[src/rtl/rx_pkg.sv]
// Shared definitions for the NanEye RX word deserializer: framer state
// encoding, serial framing bit values and default frame geometry.
package rx_pkg;

    typedef enum logic [1:0] {
        IDLE  = 2'd0,
        HUNT  = 2'd1,
        SHIFT = 2'd2,
        STOP  = 2'd3
    } rx_state_t;

    localparam logic START_BIT = 1'b1;
    localparam logic STOP_BIT  = 1'b0;

    localparam int DEF_WORD_W  = 10;
    localparam int DEF_COLS    = 250;
    localparam int DEF_ROWS    = 250;
    localparam int DEF_TIMEOUT = 1024;
    localparam int DEF_ERR_W   = 8;

    // Width of an index counting 0..n-1, never narrower than one bit.
    function automatic int idx_w(input int n);
        return (n > 1) ? $clog2(n) : 1;
    endfunction

endpackage

[src/rtl/rx_word_framer.sv]
// Start/stop word framer: hunts for a start bit, shifts WORD_W data bits
// (MSB first) and validates the stop bit. word_valid/frame_err are strobes
// in the cycle the stop bit is consumed; word is stable while in STOP.
module rx_word_framer
    import rx_pkg::*;
#(
    parameter int WORD_W = DEF_WORD_W
) (
    input  logic              clk,
    input  logic              rst_n,
    input  logic              start,
    input  logic              abort,
    input  logic              bit_in,
    input  logic              bit_en,
    output logic              word_valid,
    output logic [WORD_W-1:0] word,
    output logic              frame_err,
    output logic              in_frame
);

    localparam int CNT_W = idx_w(WORD_W);

    rx_state_t         state;
    rx_state_t         state_nxt;
    logic [WORD_W-1:0] shreg;
    logic [CNT_W-1:0]  bit_cnt;
    logic              last_bit;

    assign last_bit = (bit_cnt == CNT_W'(WORD_W - 1));

    // State register with synchronous active-low reset.
    always_ff @(posedge clk) begin
        // NOTE: sequential state uses non-blocking assignment so every flop
        // samples pre-edge values regardless of block evaluation order.
        if (!rst_n) state <= IDLE;
        else        state <= state_nxt;
    end

    // Next-state logic; a (re)start outranks an abort from the top level.
    always_comb begin
        // NOTE: default first so no path leaves state_nxt unassigned (no latch).
        state_nxt = state;
        if (start) begin
            state_nxt = HUNT;
        end else if (abort) begin
            state_nxt = IDLE;
        end else if (bit_en) begin
            case (state)
                HUNT:    if (bit_in == START_BIT) state_nxt = SHIFT;
                SHIFT:   if (last_bit) state_nxt = STOP;
                STOP:    state_nxt = (bit_in == STOP_BIT) ? HUNT : IDLE;
                default: state_nxt = state;
            endcase
        end
    end

    // Output decode: stop-bit verdict strobes and frame activity.
    always_comb begin
        word_valid = 1'b0;
        frame_err  = 1'b0;
        in_frame   = (state != IDLE);
        word       = shreg;
        if (state == STOP && bit_en) begin
            word_valid = (bit_in == STOP_BIT);
            frame_err  = (bit_in != STOP_BIT);
        end
    end

    // Shift register and bit counter; contents only matter inside SHIFT/STOP.
    always_ff @(posedge clk) begin
        // NOTE: pure datapath, no reset; the FSM never uses it before reloading.
        if (state == HUNT && bit_en && bit_in == START_BIT) begin
            bit_cnt <= '0;
        end else if (state == SHIFT && bit_en) begin
            shreg   <= {shreg[WORD_W-2:0], bit_in};
            bit_cnt <= bit_cnt + CNT_W'(1);
        end
    end

endmodule

[src/rtl/rx_word_deserializer.sv]
// NanEye RX word deserializer: frames decoded serial bits into pixel words,
// tracks column/row inside a ROWS x COLS frame, and handles timeouts,
// aborted frames, decoder resync requests and a saturating error count.
module rx_word_deserializer
    import rx_pkg::*;
#(
    parameter int WORD_W  = DEF_WORD_W,
    parameter int COLS    = DEF_COLS,
    parameter int ROWS    = DEF_ROWS,
    parameter int TIMEOUT = DEF_TIMEOUT,
    parameter int ERR_W   = DEF_ERR_W
) (
    input  logic                     SCLOCK,
    input  logic                     RESET,
    input  logic                     ENABLE,
    input  logic                     FRAME_START,
    input  logic                     SER_INPUT,
    input  logic                     SER_INPUT_EN,
    output logic [WORD_W-1:0]        PIX_DATA,
    output logic                     PIX_VALID,
    output logic [idx_w(COLS)-1:0]   PIX_COL,
    output logic [idx_w(ROWS)-1:0]   PIX_ROW,
    output logic                     LINE_END,
    output logic                     FRAME_END,
    output logic                     DEC_RSYNC,
    output logic [ERR_W-1:0]         ERR_CNT,
    output logic                     BUSY
);

    localparam int COL_W = idx_w(COLS);
    localparam int ROW_W = idx_w(ROWS);
    localparam int GAP_W = idx_w(TIMEOUT);

    logic              word_valid;
    logic              frame_err;
    logic              in_frame;
    logic [WORD_W-1:0] word;

    logic [COL_W-1:0]  col;
    logic [ROW_W-1:0]  row;
    logic [GAP_W-1:0]  gap_cnt;

    logic start_acc, abort_evt, pix_evt, ferr_evt, timeout_evt;
    logic last_col, last_row, frame_end_evt, err_inc, framer_abort;

    // A restart in the same cycle overrides any other event of that cycle.
    assign start_acc     = ENABLE && FRAME_START;
    assign abort_evt     = start_acc && in_frame;
    assign pix_evt       = ENABLE && word_valid && !start_acc;
    assign ferr_evt      = ENABLE && frame_err && !start_acc;
    assign timeout_evt   = ENABLE && in_frame && !SER_INPUT_EN && !start_acc
                           && (gap_cnt == GAP_W'(TIMEOUT - 1));
    assign last_col      = (col == COL_W'(COLS - 1));
    assign last_row      = (row == ROW_W'(ROWS - 1));
    assign frame_end_evt = pix_evt && last_col && last_row;
    assign err_inc       = abort_evt || ferr_evt || timeout_evt;
    assign framer_abort  = !ENABLE || timeout_evt || frame_end_evt;
    assign BUSY          = in_frame;

    rx_word_framer #(
        .WORD_W (WORD_W)
    ) u_framer (
        .clk        (SCLOCK),
        .rst_n      (RESET),
        .start      (start_acc),
        .abort      (framer_abort),
        .bit_in     (SER_INPUT),
        .bit_en     (SER_INPUT_EN),
        .word_valid (word_valid),
        .word       (word),
        .frame_err  (frame_err),
        .in_frame   (in_frame)
    );

    // Stream gap counter: counts idle cycles while a frame is active.
    always_ff @(posedge SCLOCK) begin
        if (!RESET || !in_frame || SER_INPUT_EN || start_acc) gap_cnt <= '0;
        else                                                   gap_cnt <= gap_cnt + GAP_W'(1);
    end

    // Column/row position, cleared on every accepted frame start.
    always_ff @(posedge SCLOCK) begin
        if (!RESET || start_acc) begin
            col <= '0;
            row <= '0;
        end else if (pix_evt) begin
            if (last_col) begin
                col <= '0;
                row <= last_row ? '0 : row + ROW_W'(1);
            end else begin
                col <= col + COL_W'(1);
            end
        end
    end

    // Registered pixel, status strobes and saturating error counter.
    always_ff @(posedge SCLOCK) begin
        if (!RESET) begin
            PIX_DATA  <= '0;
            PIX_VALID <= 1'b0;
            PIX_COL   <= '0;
            PIX_ROW   <= '0;
            LINE_END  <= 1'b0;
            FRAME_END <= 1'b0;
            DEC_RSYNC <= 1'b0;
            ERR_CNT   <= '0;
        end else begin
            PIX_VALID <= pix_evt;
            LINE_END  <= pix_evt && last_col;
            FRAME_END <= frame_end_evt;
            DEC_RSYNC <= ferr_evt || timeout_evt;
            if (pix_evt) begin
                PIX_DATA <= word;
                PIX_COL  <= col;
                PIX_ROW  <= row;
            end
            if (err_inc && ERR_CNT != '1) ERR_CNT <= ERR_CNT + ERR_W'(1);
        end
    end

endmodule

[config.mk]
export PLATFORM = asap7
export DESIGN_NAME = rx_word_deserializer
export DESIGN_NICKNAME = d
export VERILOG_FILES = /design/src/rtl/rx_pkg.sv /design/src/rtl/rx_word_framer.sv /design/src/rtl/rx_word_deserializer.sv
export SDC_FILE = /design/constraint.sdc
export NUM_CORES = 1
export LEC_CHECK = 0
export BUFFER_PORTS_ARGS = -buffer_cell BUFx4_ASAP7_75t_R
export CAP_MARGIN = 20
export CORE_ASPECT_RATIO = 0.7
export CORE_MARGIN = 1
export CORE_UTILIZATION = 40
export CORNER = TC
export CTS_CLUSTER_SIZE = 30
export DETAILED_ROUTE_END_ITERATION = 10
export PLACE_DENSITY = 0.66
export SYNTH_ARGS = -nofsm -noshare
export SYNTH_HDL_FRONTEND = slang
export SYNTH_SLANG_ARGS = --single-unit
[constraint.sdc]
# times in ps, capacitances in fF
create_clock -name SCLOCK -period 440 [get_ports SCLOCK]
set_input_delay 66 -clock SCLOCK [delete_from_list [all_inputs] [get_ports SCLOCK]]
set_output_delay 66 -clock SCLOCK [all_outputs]
set_load 1 [all_outputs]
==> results.ini, run 1 <==
[drt]
residual_antenna_violating_net_count_after_detailed_routing = 0
drc = 0
finalWirelength_um = 794
drt-pass1-iter-count = 4
detail_route.wl_per_cell_um = 1.67
dr_wl_m3_um = 343
wl_m2_um = 368
drt-initial-drc-count = 85
vias_per_cell = 6.39
wl_m4_um = 54
via_count = 3042

[power_and_ir_drop]
power.static_leakage_nw = 56.7
totalPowerFinal_mw = 0.351
power.density_mw_per_mm2 = 6280
vdd.ir_drop.worst_uv = 1530

[final_layout]
area.sequential_um2 = 23.3
area_occupied_by_multi_input_gates_um2 = 22.5
final_nets = 413
areaGrowthSynthToFinish_pct = 13.7
fin_area_um2 = 55.9
antenna_fix_cells = 0
ratio_of_cells_with_drive_above_1_in_the_final_layout_pct = 34.8
fill_count = 586

[clock_tree]
holdBufCountCts = 0
clk_transition_reported_paths_ps = 24
clk-insertion-delay-late_ps = 63
clkSinkCount = 80
post_cts_resized = 0
clock_tree.buffer_depth = 2
htreeDepth = 3
cts.root.buffer_cell = BUFx4_ASAP7_75t_R
numCtsBuffers = 9
cts.repair_timing.setup_buffer_count = 0
tritoncts_clock_tree = done

[logic_synthesis]
syn_area_um2 = 49.1
yosysSeqAreaShare_pct = 47.5
syn-instance-count = 366
postSynthNetCount = 372
syn-mean-instance-area_um2 = 0.134
post_synth_num_cell_types = 24
yosys_warnings = 1
postSynthRegisterBits = 80

[setup_path]
worstPathMaxFanout = 6
timing.critical_path.arrival_ps = 398
cp-startpoint = col[4]
reg2reg_setup_slack_ps = 93
timing.setup.critical_path_class = flip-flop to flip-flop
crit-reg2reg-launch = col[4]
endpoint_kind = flip-flop
start_kind = flip-flop
critical_path_required_ps = 490

[sta]
grt_setup_unrepaired = false
post-route-min-period_ps = 347
skew_final_ps = 4.90
maxSlewViolCount = 0
timing.final.setup_violations = 0
setup_tns_ps = 0
timing.final.crit_share_pct = 78.9
fmax_ghz = 2.88
max_slew_margin_pct = 64.8
report.final.hold_viol_count = 0
worst_pin_slew_ps = 113

[die]
initial_core_util_pct = 40.6
boundaryPins = 45
floorplan.die.height_um = 11.3
design.die.area_um2 = 172
die_x_um = 15.2
placementRows = 34
core_um2 = 121

[hold_path]
type_of_the_most_critical_hold_path = input port to flip-flop
min_from = ENABLE

[grt]
vias_in_the_first_global_route = 2906
grt_use_total_pct = 6.04
grt-ovfl-total = 0
grt_pass1_wl_mm = 1.33
grt_max_degree = 38

[placed_design]
dpl_cell_area_um2 = 54.6
routabilityCongestion = 0.534
port_buffers = 44
place_hpwl_um = 572

[run_status]
outcome = completed

[run]
maxCapViolations = 0

metrics by stage:
step / hold slack (ps) / setup slack (ps) / cells / util, %
3_3_place_gp: 54.8 / 79.8 / 464 / 45.1
4_1_cts: 25.4 / 92.2 / 476 / 46.2
6_report: 27.0 / 92.7 / 476 / 46.2
5_1_grt: 23.8 / 84.4 / 476 / 46.2
3_5_place_dp: 55.5 / 75.8 / 464 / 45.1
2_1_floorplan: 53.5 / 107 / 366 / -
sequential cells by signal (all words and copies together) (netlist names):
| register | flops |
|---|---|
| DEC_RSYNC | 1 |
| ERR_CNT | 8 |
| FRAME_END | 1 |
| LINE_END | 1 |
| PIX_COL | 8 |
| PIX_DATA | 10 |
| PIX_ROW | 8 |
| PIX_VALID | 1 |
| col | 8 |
| gap_cnt | 10 |
| row | 8 |
| u_framer.bit_cnt | 4 |
| u_framer.state | 2 |
| u_framer.word | 10 |
area by class of cell:
cell class                 count  share of cell area (%)
sequential                    80                    41.8
multi-input combinational    222                    40.3
timing repair buffer          46                    8.35
inverter                      48                    3.76
tap                           68                    3.55
clock buffer                  11                    2.14
clock inverter                 1                   0.131
placed cells by master, fill, tap and decap left out, types with 11 or more instances in the layout:
cell / instances
INVx1_ASAP7_75t_R: 48
OR3x1_ASAP7_75t_R: 17
NAND2x1_ASAP7_75t_R: 40
AOI21x1_ASAP7_75t_R: 12
OAI21x1_ASAP7_75t_R: 11
BUFx4_ASAP7_75t_R: 53
AND3x1_ASAP7_75t_R: 21
DFFHQNx1_ASAP7_75t_R: 80
AND2x2_ASAP7_75t_R: 28
OA211x2_ASAP7_75t_R: 28
cells in the mapped netlist, drive strengths merged:
cell type,number,area [um^2]
AND2,29,2.60
INV,48,2.10
NOR3,1,0.160
OR4,10,1.02
AND4,2,0.204
OA21,5,0.510
NOR2,5,0.437
OR5,8,0.933
NAND2,40,3.50
DFFHQN,80,23.3
AOI211,1,0.175
XOR2,7,1.12
OR3,18,1.59
OA211,28,3.27
OR2,8,0.700
AND3,22,1.94
AO21,10,0.875
OAI21,11,1.28
AOI21,12,1.40
XNOR2,5,0.802
BUF,16,1.17
critical path: stages (launching register included):
cell                  delay, ps
DFFHQNx1_ASAP7_75t_R         70
OR3x1_ASAP7_75t_R            47
OR5x1_ASAP7_75t_R            53
OR5x1_ASAP7_75t_R            65
OR4x1_ASAP7_75t_R            45
XOR2x2_ASAP7_75t_R           35
AND2x2_ASAP7_75t_R           19
cell families after synthesis:
kind of cell / after synthesis / synth area share [%]
xor gates and xnor gates: 12 / 3.92
DFF: 80 / 47.5
AOI/OAI and AO/OA: 67 / 15.3
and+or+nand+nor: 143 / 26.6
buffers and inverters: 64 / 6.65
path summary, 6_finish.rpt:
kind | cells after the start | end
setup / recovery | 6 | row[6]
hold / removal | 2 | u_framer.state[1]
setup reg to reg | 6 | row[6]
hold reg to reg | 1 | u_framer.word[9]
power breakdown:
group          switching (mW)  internal (mW)  leakage, nW  total [mW]
Clock                  0.0667         0.0496         1.53       0.116
Combinational         0.00638        0.00674         37.7      0.0132
Sequential            0.00329          0.218         17.5       0.221
Total                  0.0764          0.274         56.7       0.351
routing by layer:
metal  part of all wire [%]  track usage, %  vias up
M2                       46            14.3     1608
M5                      3.5            1.93        0
M1                        -               -     1300
M6                        0               0        0
M3                       43            10.5       99
M7                        0               0        -
M4                      6.8            3.09       35
Power figures use the tool's default switching activity.
==> run 2, diff against run 1 <==
ABC_AREA = 1   (was default)
clock period = 355 ps   (was 440 ps; I/O delays follow)
==> results.ini, run 2 <==
[logic_synthesis]
post_synth_num_cell_types = 31  ; +29%
ys_top_cells_by_count = 83 x INVx1_ASAP7_75t_R, 80 x DFFHQNx1_ASAP7_75t_R, 48 x OA21x2_ASAP7_75t_R, 39 x NOR2x1_ASAP7_75t_R, 37 x NAND2x1_ASAP7_75t_R
async_reset_ff_share_pct = 0  ; unchanged
synth-main-ff-cell = DFFHQNx1_ASAP7_75t_R
synthDominantCellAreaShare_pct = 42.0  ; -5.5 points
syn_area_um2 = 55.6  ; +13%
postSynthRegisterBits = 80  ; unchanged
syn-instance-count = 442  ; +21%
netlist.top_cell.by_area = DFFHQNx1_ASAP7_75t_R
synth.most_common_cell = INVx1_ASAP7_75t_R
syn-mean-instance-area_um2 = 0.126  ; -6.3%
postSynthNetCount = 448  ; +20%
ys_top_cells_by_area = DFFHQNx1_ASAP7_75t_R 42%, OA21x2_ASAP7_75t_R 8.8%, INVx1_ASAP7_75t_R 6.5%
yosysSeqAreaShare_pct = 42.0  ; -5.5 points
yosys_warnings = 1  ; unchanged

[setup_path]
timing.critical_path.arrival_ps = 350  ; -48 ps
crit-reg2reg-launch = u_framer.state[1]
reg2reg_setup_slack_ps = 55  ; -38 ps
critical_path.slowest_cell = DFFHQNx1_ASAP7_75t_R
endpoint_kind = flip-flop
worst-path-stages = 6  ; unchanged
cp-startpoint = u_framer.state[1]
regToRegEndpoint = col[5]
worstPathMaxFanout = 31  ; +25
crit_end = col[5]
critPathBufInv = 1  ; +1
critical_path_required_ps = 405  ; -86 ps
worstRegToRegCells = 6  ; unchanged
timing.setup.critical_path_class = flip-flop to flip-flop
cpPeakStageDelay_ps = 70  ; about the same
path_delay_family = simple AND/OR/NAND/NOR gates
start_kind = flip-flop
crit_chain = NOR2x1 -> AND3x1 -> BUFx3 -> AND3x1 -> NOR2x1 -> AOI211x1

[sta]
setup_tns_ps = 0  ; unchanged
worst_pin_slew_ps = 147  ; +34.2 ps
maxSlewViolCount = 0  ; unchanged
report.final.hold_viol_count = 0  ; unchanged
timing.final.setup_violations = 0  ; unchanged
max_slew_margin_pct = 54.1  ; -11 points
timing.final.crit_share_pct = 84.5  ; +5.6 points
fmax_ghz = 3.33  ; +16%
post-route-min-period_ps = 300  ; -47.2 ps
fin_worst_hold_slack_ps = 21.8  ; -5.19 ps
grt_setup_unrepaired = false
skew_final_ps = 4.81  ; -0.0879 ps

[clock_tree]
htreeDepth = 3  ; unchanged
clkSinkCount = 80  ; unchanged
post_cts_resized = 0  ; unchanged
clock_tree.buffer_depth = 2  ; unchanged
tritoncts_clock_tree = done
cts.repair_timing.setup_buffer_count = 0  ; unchanged
clk_transition_reported_paths_ps = 26  ; +2 ps
numCtsBuffers = 9  ; unchanged
holdBufCountCts = 0  ; unchanged
clk-insertion-delay-late_ps = 64  ; +2 ps
cts.root.buffer_cell = BUFx4_ASAP7_75t_R

[grt]
grt_pass1_wl_mm = 1.51  ; +13%
grt-ovfl-total = 0  ; unchanged
vias_in_the_first_global_route = 3369  ; +16%
grt_use_total_pct = 6.03  ; about the same
grt_max_degree = 32  ; -16%

[drt]
drt-initial-drc-count = 58  ; -32%
vias_per_cell = 6.20  ; -3.0%
drt-pass1-iter-count = 2  ; -2
finalWirelength_um = 902  ; +14%
via_count = 3501  ; +15%
drc = 0  ; unchanged
residual_antenna_violating_net_count_after_detailed_routing = 0  ; unchanged
detail_route.wl_per_cell_um = 1.60  ; -4.3%

[power_and_ir_drop]
combPwrFrac_pct = 6.2  ; +2.4 points
power.static_leakage_nw = 62.8  ; +11%
share_seq_of_total_power_pct = 59.0  ; -4.1 points
power.density_mw_per_mm2 = 7560  ; +20%
p_switching_mw = 0.120  ; +57%
internal_power_mw = 0.358  ; +30%
p_sw_share_pct = 25.2  ; +3.4 points
vdd.ir_drop.worst_uv = 2630  ; +71%
p_clk_share_pct = 34.8  ; +1.6 points

[die]
design.die.area_um2 = 191  ; +11%
floorplan.die.height_um = 11.9  ; +5.3%
die_x_um = 16.1  ; +5.5%
initial_core_util_pct = 40.7  ; +0.12 points
core_um2 = 136  ; +13%
placementRows = 36  ; +5.9%
boundaryPins = 45  ; unchanged

[final_layout]
fin_area_um2 = 63.2  ; +13%
areaGrowthSynthToFinish_pct = 13.8  ; about the same
layout_common_cells = 83 x INVx1_ASAP7_75t_R, 80 x DFFHQNx1_ASAP7_75t_R, 53 x BUFx4_ASAP7_75t_R, 48 x OA21x2_ASAP7_75t_R, 39 x NOR2x1_ASAP7_75t_R
ratio_of_cells_with_drive_above_1_in_the_final_layout_pct = 32.0  ; -2.8 points
final_nets = 494  ; +20%
layout_commonest_cell = INVx1_ASAP7_75t_R
antenna_fix_cells = 0  ; unchanged
finish.cell_count_without_fillers = 565  ; +19%

[placed_design]
place_hpwl_um = 681  ; +19%
dpl_cell_area_um2 = 61.6  ; +13%
port_buffers = 44  ; unchanged
place.detailed.instances = 549  ; +18%
routabilityCongestion = 0.523  ; -2.2%

[run_status]
outcome = completed

[run]
maxCapViolations = 0  ; unchanged

[hold_path]
type_of_the_most_critical_hold_path = input port to flip-flop
min_from = SER_INPUT

[run 2: worst reg2reg max path: stages, from the launching register on]
cell	delay, ps
DFFHQNx1_ASAP7_75t_R	70
NOR2x1_ASAP7_75t_R	27
AND3x1_ASAP7_75t_R	46
BUFx3_ASAP7_75t_R	56
AND3x1_ASAP7_75t_R	55
NOR2x1_ASAP7_75t_R	17
AOI211x1_ASAP7_75t_R	16
[run 2: how the worst min path moves through the flow]
stage	endpoint	slack (ps)	cells past startpoint
floorplan	PIX_DATA[9]	51	1
global placement	PIX_DATA[9]	54	1
detailed placement	PIX_DATA[9]	54	1
CTS	u_framer.word[0]	19	2
global route	u_framer.word[0]	19	2
finish	u_framer.word[0]	22	2
[run 2: power groups by stage]
stage	Combinational, mW	Sequential, mW	Clock, mW
after floorplan	0.0242	0.294	0
after CTS	0.0297	0.282	0.170
after global routing	0.0315	0.282	0.177
after global placement	0.0293	0.294	0
after detailed placement	0.0295	0.294	0
final	0.0296	0.282	0.166
[run 2: through the flow]
stage	worst slack [ps]	utilization, %	power [mW]
after floorplan	92.4	-	0.318
after global placement	50.9	45.1	0.323
after detailed placement	46.2	45.1	0.323
after CTS	56.0	46.3	0.482
after global routing	46.2	46.3	0.491
final	54.9	46.3	0.478
[run 2: area by class of cell]
class                   count  area (um^2)
clock buffers              11         1.20
clock inverters             5        0.481
fillers                   700         73.2
inverters                  87         3.86
multi-input cells         261         27.3
flip-flops and latches     80         23.3
well taps                  72         2.10
repair buffers             49         4.99
[run 2: kinds of logic after synthesis]
kind of cell,synth area share [%]
xor gates and xnor gates,3.75
AOI/OAI and AO/OA,21.3
and+or+nand+nor,24.1
DFF,42.0
buffers and inverters,8.92
[run 2: routing by layer]
layer  track usage (%)  part of all wire, %  wire length [um]  vias up
M5                1.55                  3.0                27        0
M4                2.39                  6.2                56       37
M3                11.5                   45               410      148
M1                   -                    -                 -     1482
M2                14.0                   45               407     1834
M6                   0                    0                 0        0
M7                   0                    0                 0        -
==> run 3, diff against run 2 <==
PLACE_DENSITY = 0.68   (was 0.66)
clock period = 275 ps   (was 355 ps; I/O delays follow)
==> results.ini, run 3 (synthesized netlist as in run 2, its figures left out) <==
[setup_path]
worstPathMaxFanout = 4  ; -87%
endpoint_kind = flip-flop
reg2reg_setup_slack_ps = 12  ; -43 ps
critical_path_required_ps = 328  ; -77 ps
timing.critical_path.arrival_ps = 316  ; -34 ps
cp-startpoint = u_framer.state[1]
crit-reg2reg-launch = u_framer.state[1]
crit_end = u_framer.bit_cnt[3]
regToRegEndpoint = u_framer.bit_cnt[3]
worstRegToRegCells = 8  ; +2
start_kind = flip-flop
timing.setup.critical_path_class = flip-flop to flip-flop

[die]
boundaryPins = 45  ; unchanged
die_x_um = 16.1  ; unchanged
core_um2 = 136  ; unchanged
placementRows = 36  ; unchanged
design.die.area_um2 = 191  ; unchanged
initial_core_util_pct = 40.7  ; unchanged
floorplan.die.height_um = 11.9  ; unchanged

[final_layout]
layout_commonest_cell = INVx1_ASAP7_75t_R
finish.cell_count_without_fillers = 581  ; +2.8%
final_nets = 510  ; +3.2%
layout_common_cells = 83 x INVx1_ASAP7_75t_R, 80 x DFFHQNx1_ASAP7_75t_R, 53 x BUFx4_ASAP7_75t_R, 48 x OA21x2_ASAP7_75t_R, 39 x NOR2x1_ASAP7_75t_R
fill_count = 698  ; -0.29%
ratio_of_cells_with_drive_above_1_in_the_final_layout_pct = 34.2  ; +2.1 points
antenna_fix_cells = 0  ; unchanged
areaGrowthSynthToFinish_pct = 16.8

[clock_tree]
clk_transition_reported_paths_ps = 24  ; -2 ps
tritoncts_clock_tree = done
numCtsBuffers = 9  ; unchanged
clkSinkCount = 80  ; unchanged
holdBufCountCts = 0  ; unchanged
clk-insertion-delay-late_ps = 65  ; about the same
clock_tree.buffer_depth = 2  ; unchanged
htreeDepth = 3  ; unchanged
cts.root.buffer_cell = BUFx4_ASAP7_75t_R

[power_and_ir_drop]
power.density_mw_per_mm2 = 9590  ; +27%
vdd.ir_drop.worst_uv = 3180  ; +21%
power.static_leakage_nw = 66.4  ; +5.8%

[drt]
drt-initial-drc-count = 31  ; -47%
residual_antenna_violating_net_count_after_detailed_routing = 0  ; unchanged
detail_route.wl_per_cell_um = 1.60  ; +0.26%
vias_per_cell = 6.16  ; -0.64%
drt-pass1-iter-count = 2  ; unchanged
drc = 0  ; unchanged
via_count = 3577  ; +2.2%
finalWirelength_um = 930  ; +3.1%

[grt]
grt_pass1_wl_mm = 1.55  ; +2.4%
vias_in_the_first_global_route = 3385  ; +0.47%
grt-ovfl-total = 0  ; unchanged
grt_use_total_pct = 6.35  ; +0.32 points
grt_max_degree = 23  ; -28%

[run]
maxCapViolations = 0  ; unchanged

[placed_design]
place_hpwl_um = 713  ; +4.7%
routabilityCongestion = 0.534  ; +2.2%
port_buffers = 44  ; unchanged
place.detailed.instances = 564  ; +2.7%

[sta]
grt_setup_unrepaired = false
timing.final.setup_violations = 0  ; unchanged
timing.final.crit_share_pct = 95.6  ; +11 points
worst_pin_slew_ps = 118  ; -28.3 ps
skew_final_ps = 4.06  ; -0.756 ps
maxSlewViolCount = 0  ; unchanged
setup_tns_ps = 0  ; unchanged
max_slew_margin_pct = 63.0  ; +8.9 points
fmax_ghz = 3.80  ; +14%
post-route-min-period_ps = 263  ; -37.1 ps
report.final.hold_viol_count = 0  ; unchanged

[run_status]
outcome = completed

[hold_path]
type_of_the_most_critical_hold_path = input port to flip-flop
min_from = SER_INPUT
hold-path-cell-count = 2  ; unchanged

run 3: cell count changes in the layout (fill, tap and decap cells not counted):
cell                previous run  this run
BUFx2_ASAP7_75t_R              1         2
BUFx3_ASAP7_75t_R              4        15
BUFx4f_ASAP7_75t_R             0         1
BUFx6f_ASAP7_75t_R             1         6
INVx3_ASAP7_75t_R              2         1
INVx6_ASAP7_75t_R              2         1
run 3: worst min path at each step:
stage	to	slack (ps)
after global routing	u_framer.word[0]	4
after floorplan	u_framer.word[0]	49
after global placement	PIX_DATA[9]	53
final	u_framer.word[0]	9
after detailed placement	PIX_DATA[9]	53
after CTS	u_framer.word[0]	7
run 3: worst max-delay path, stage by stage (launching register included):
cell                  delay [ps]
DFFHQNx1_ASAP7_75t_R          60
BUFx3_ASAP7_75t_R             27
INVx1_ASAP7_75t_R             16
AND3x1_ASAP7_75t_R            40
AND2x2_ASAP7_75t_R            27
INVx1_ASAP7_75t_R             10
OR3x1_ASAP7_75t_R             32
NAND2x1_ASAP7_75t_R           13
AND3x1_ASAP7_75t_R            25
run 3: layout make-up:
type	count	area (um^2)	area share (%)
clock buffers	13	1.39	2.13
clock inverters	3	0.292	0.449
inverters	87	3.86	5.95
multi-input cells	261	27.3	42.0
flip-flops and latches	80	23.3	35.9
well taps	72	2.10	3.23
repair buffers	65	6.68	10.3
run 3: per-layer routing:
metal	GRT usage, %	vias up	routed length, um
M6	0	0	0
M5	1.62	0	28
M1	-	1514	-
M7	0	-	0
M3	11.7	147	420
M4	3.17	38	66
M2	14.7	1878	414
run 3: stage by stage:
stage	setup WS [ps]	hold slack, ps	cell area (um^2)	util, %	power (mW)
finish	12.0	9.19	64.9	47.6	0.622
global route	1.34	4.30	64.9	47.6	0.640
CTS	9.29	6.79	64.8	47.5	0.627
detailed placement	6.82	53.1	63.1	46.2	0.420
global placement	9.73	53.4	63.1	46.2	0.420
floorplan	12.4	49.5	55.6	-	0.410
run 3: repair_timing:
action                     4_1_cts  5_1_grt
setup buffers                    0        1
setup endpoints to repair        0        2
gates resized for setup          0        0
run 3: power by group:
group	leakage (nW)	internal, mW	switching [mW]
Sequential	17.5	0.357	0.00721
Clock	2.01	0.0941	0.123
Combinational	46.9	0.0186	0.0224
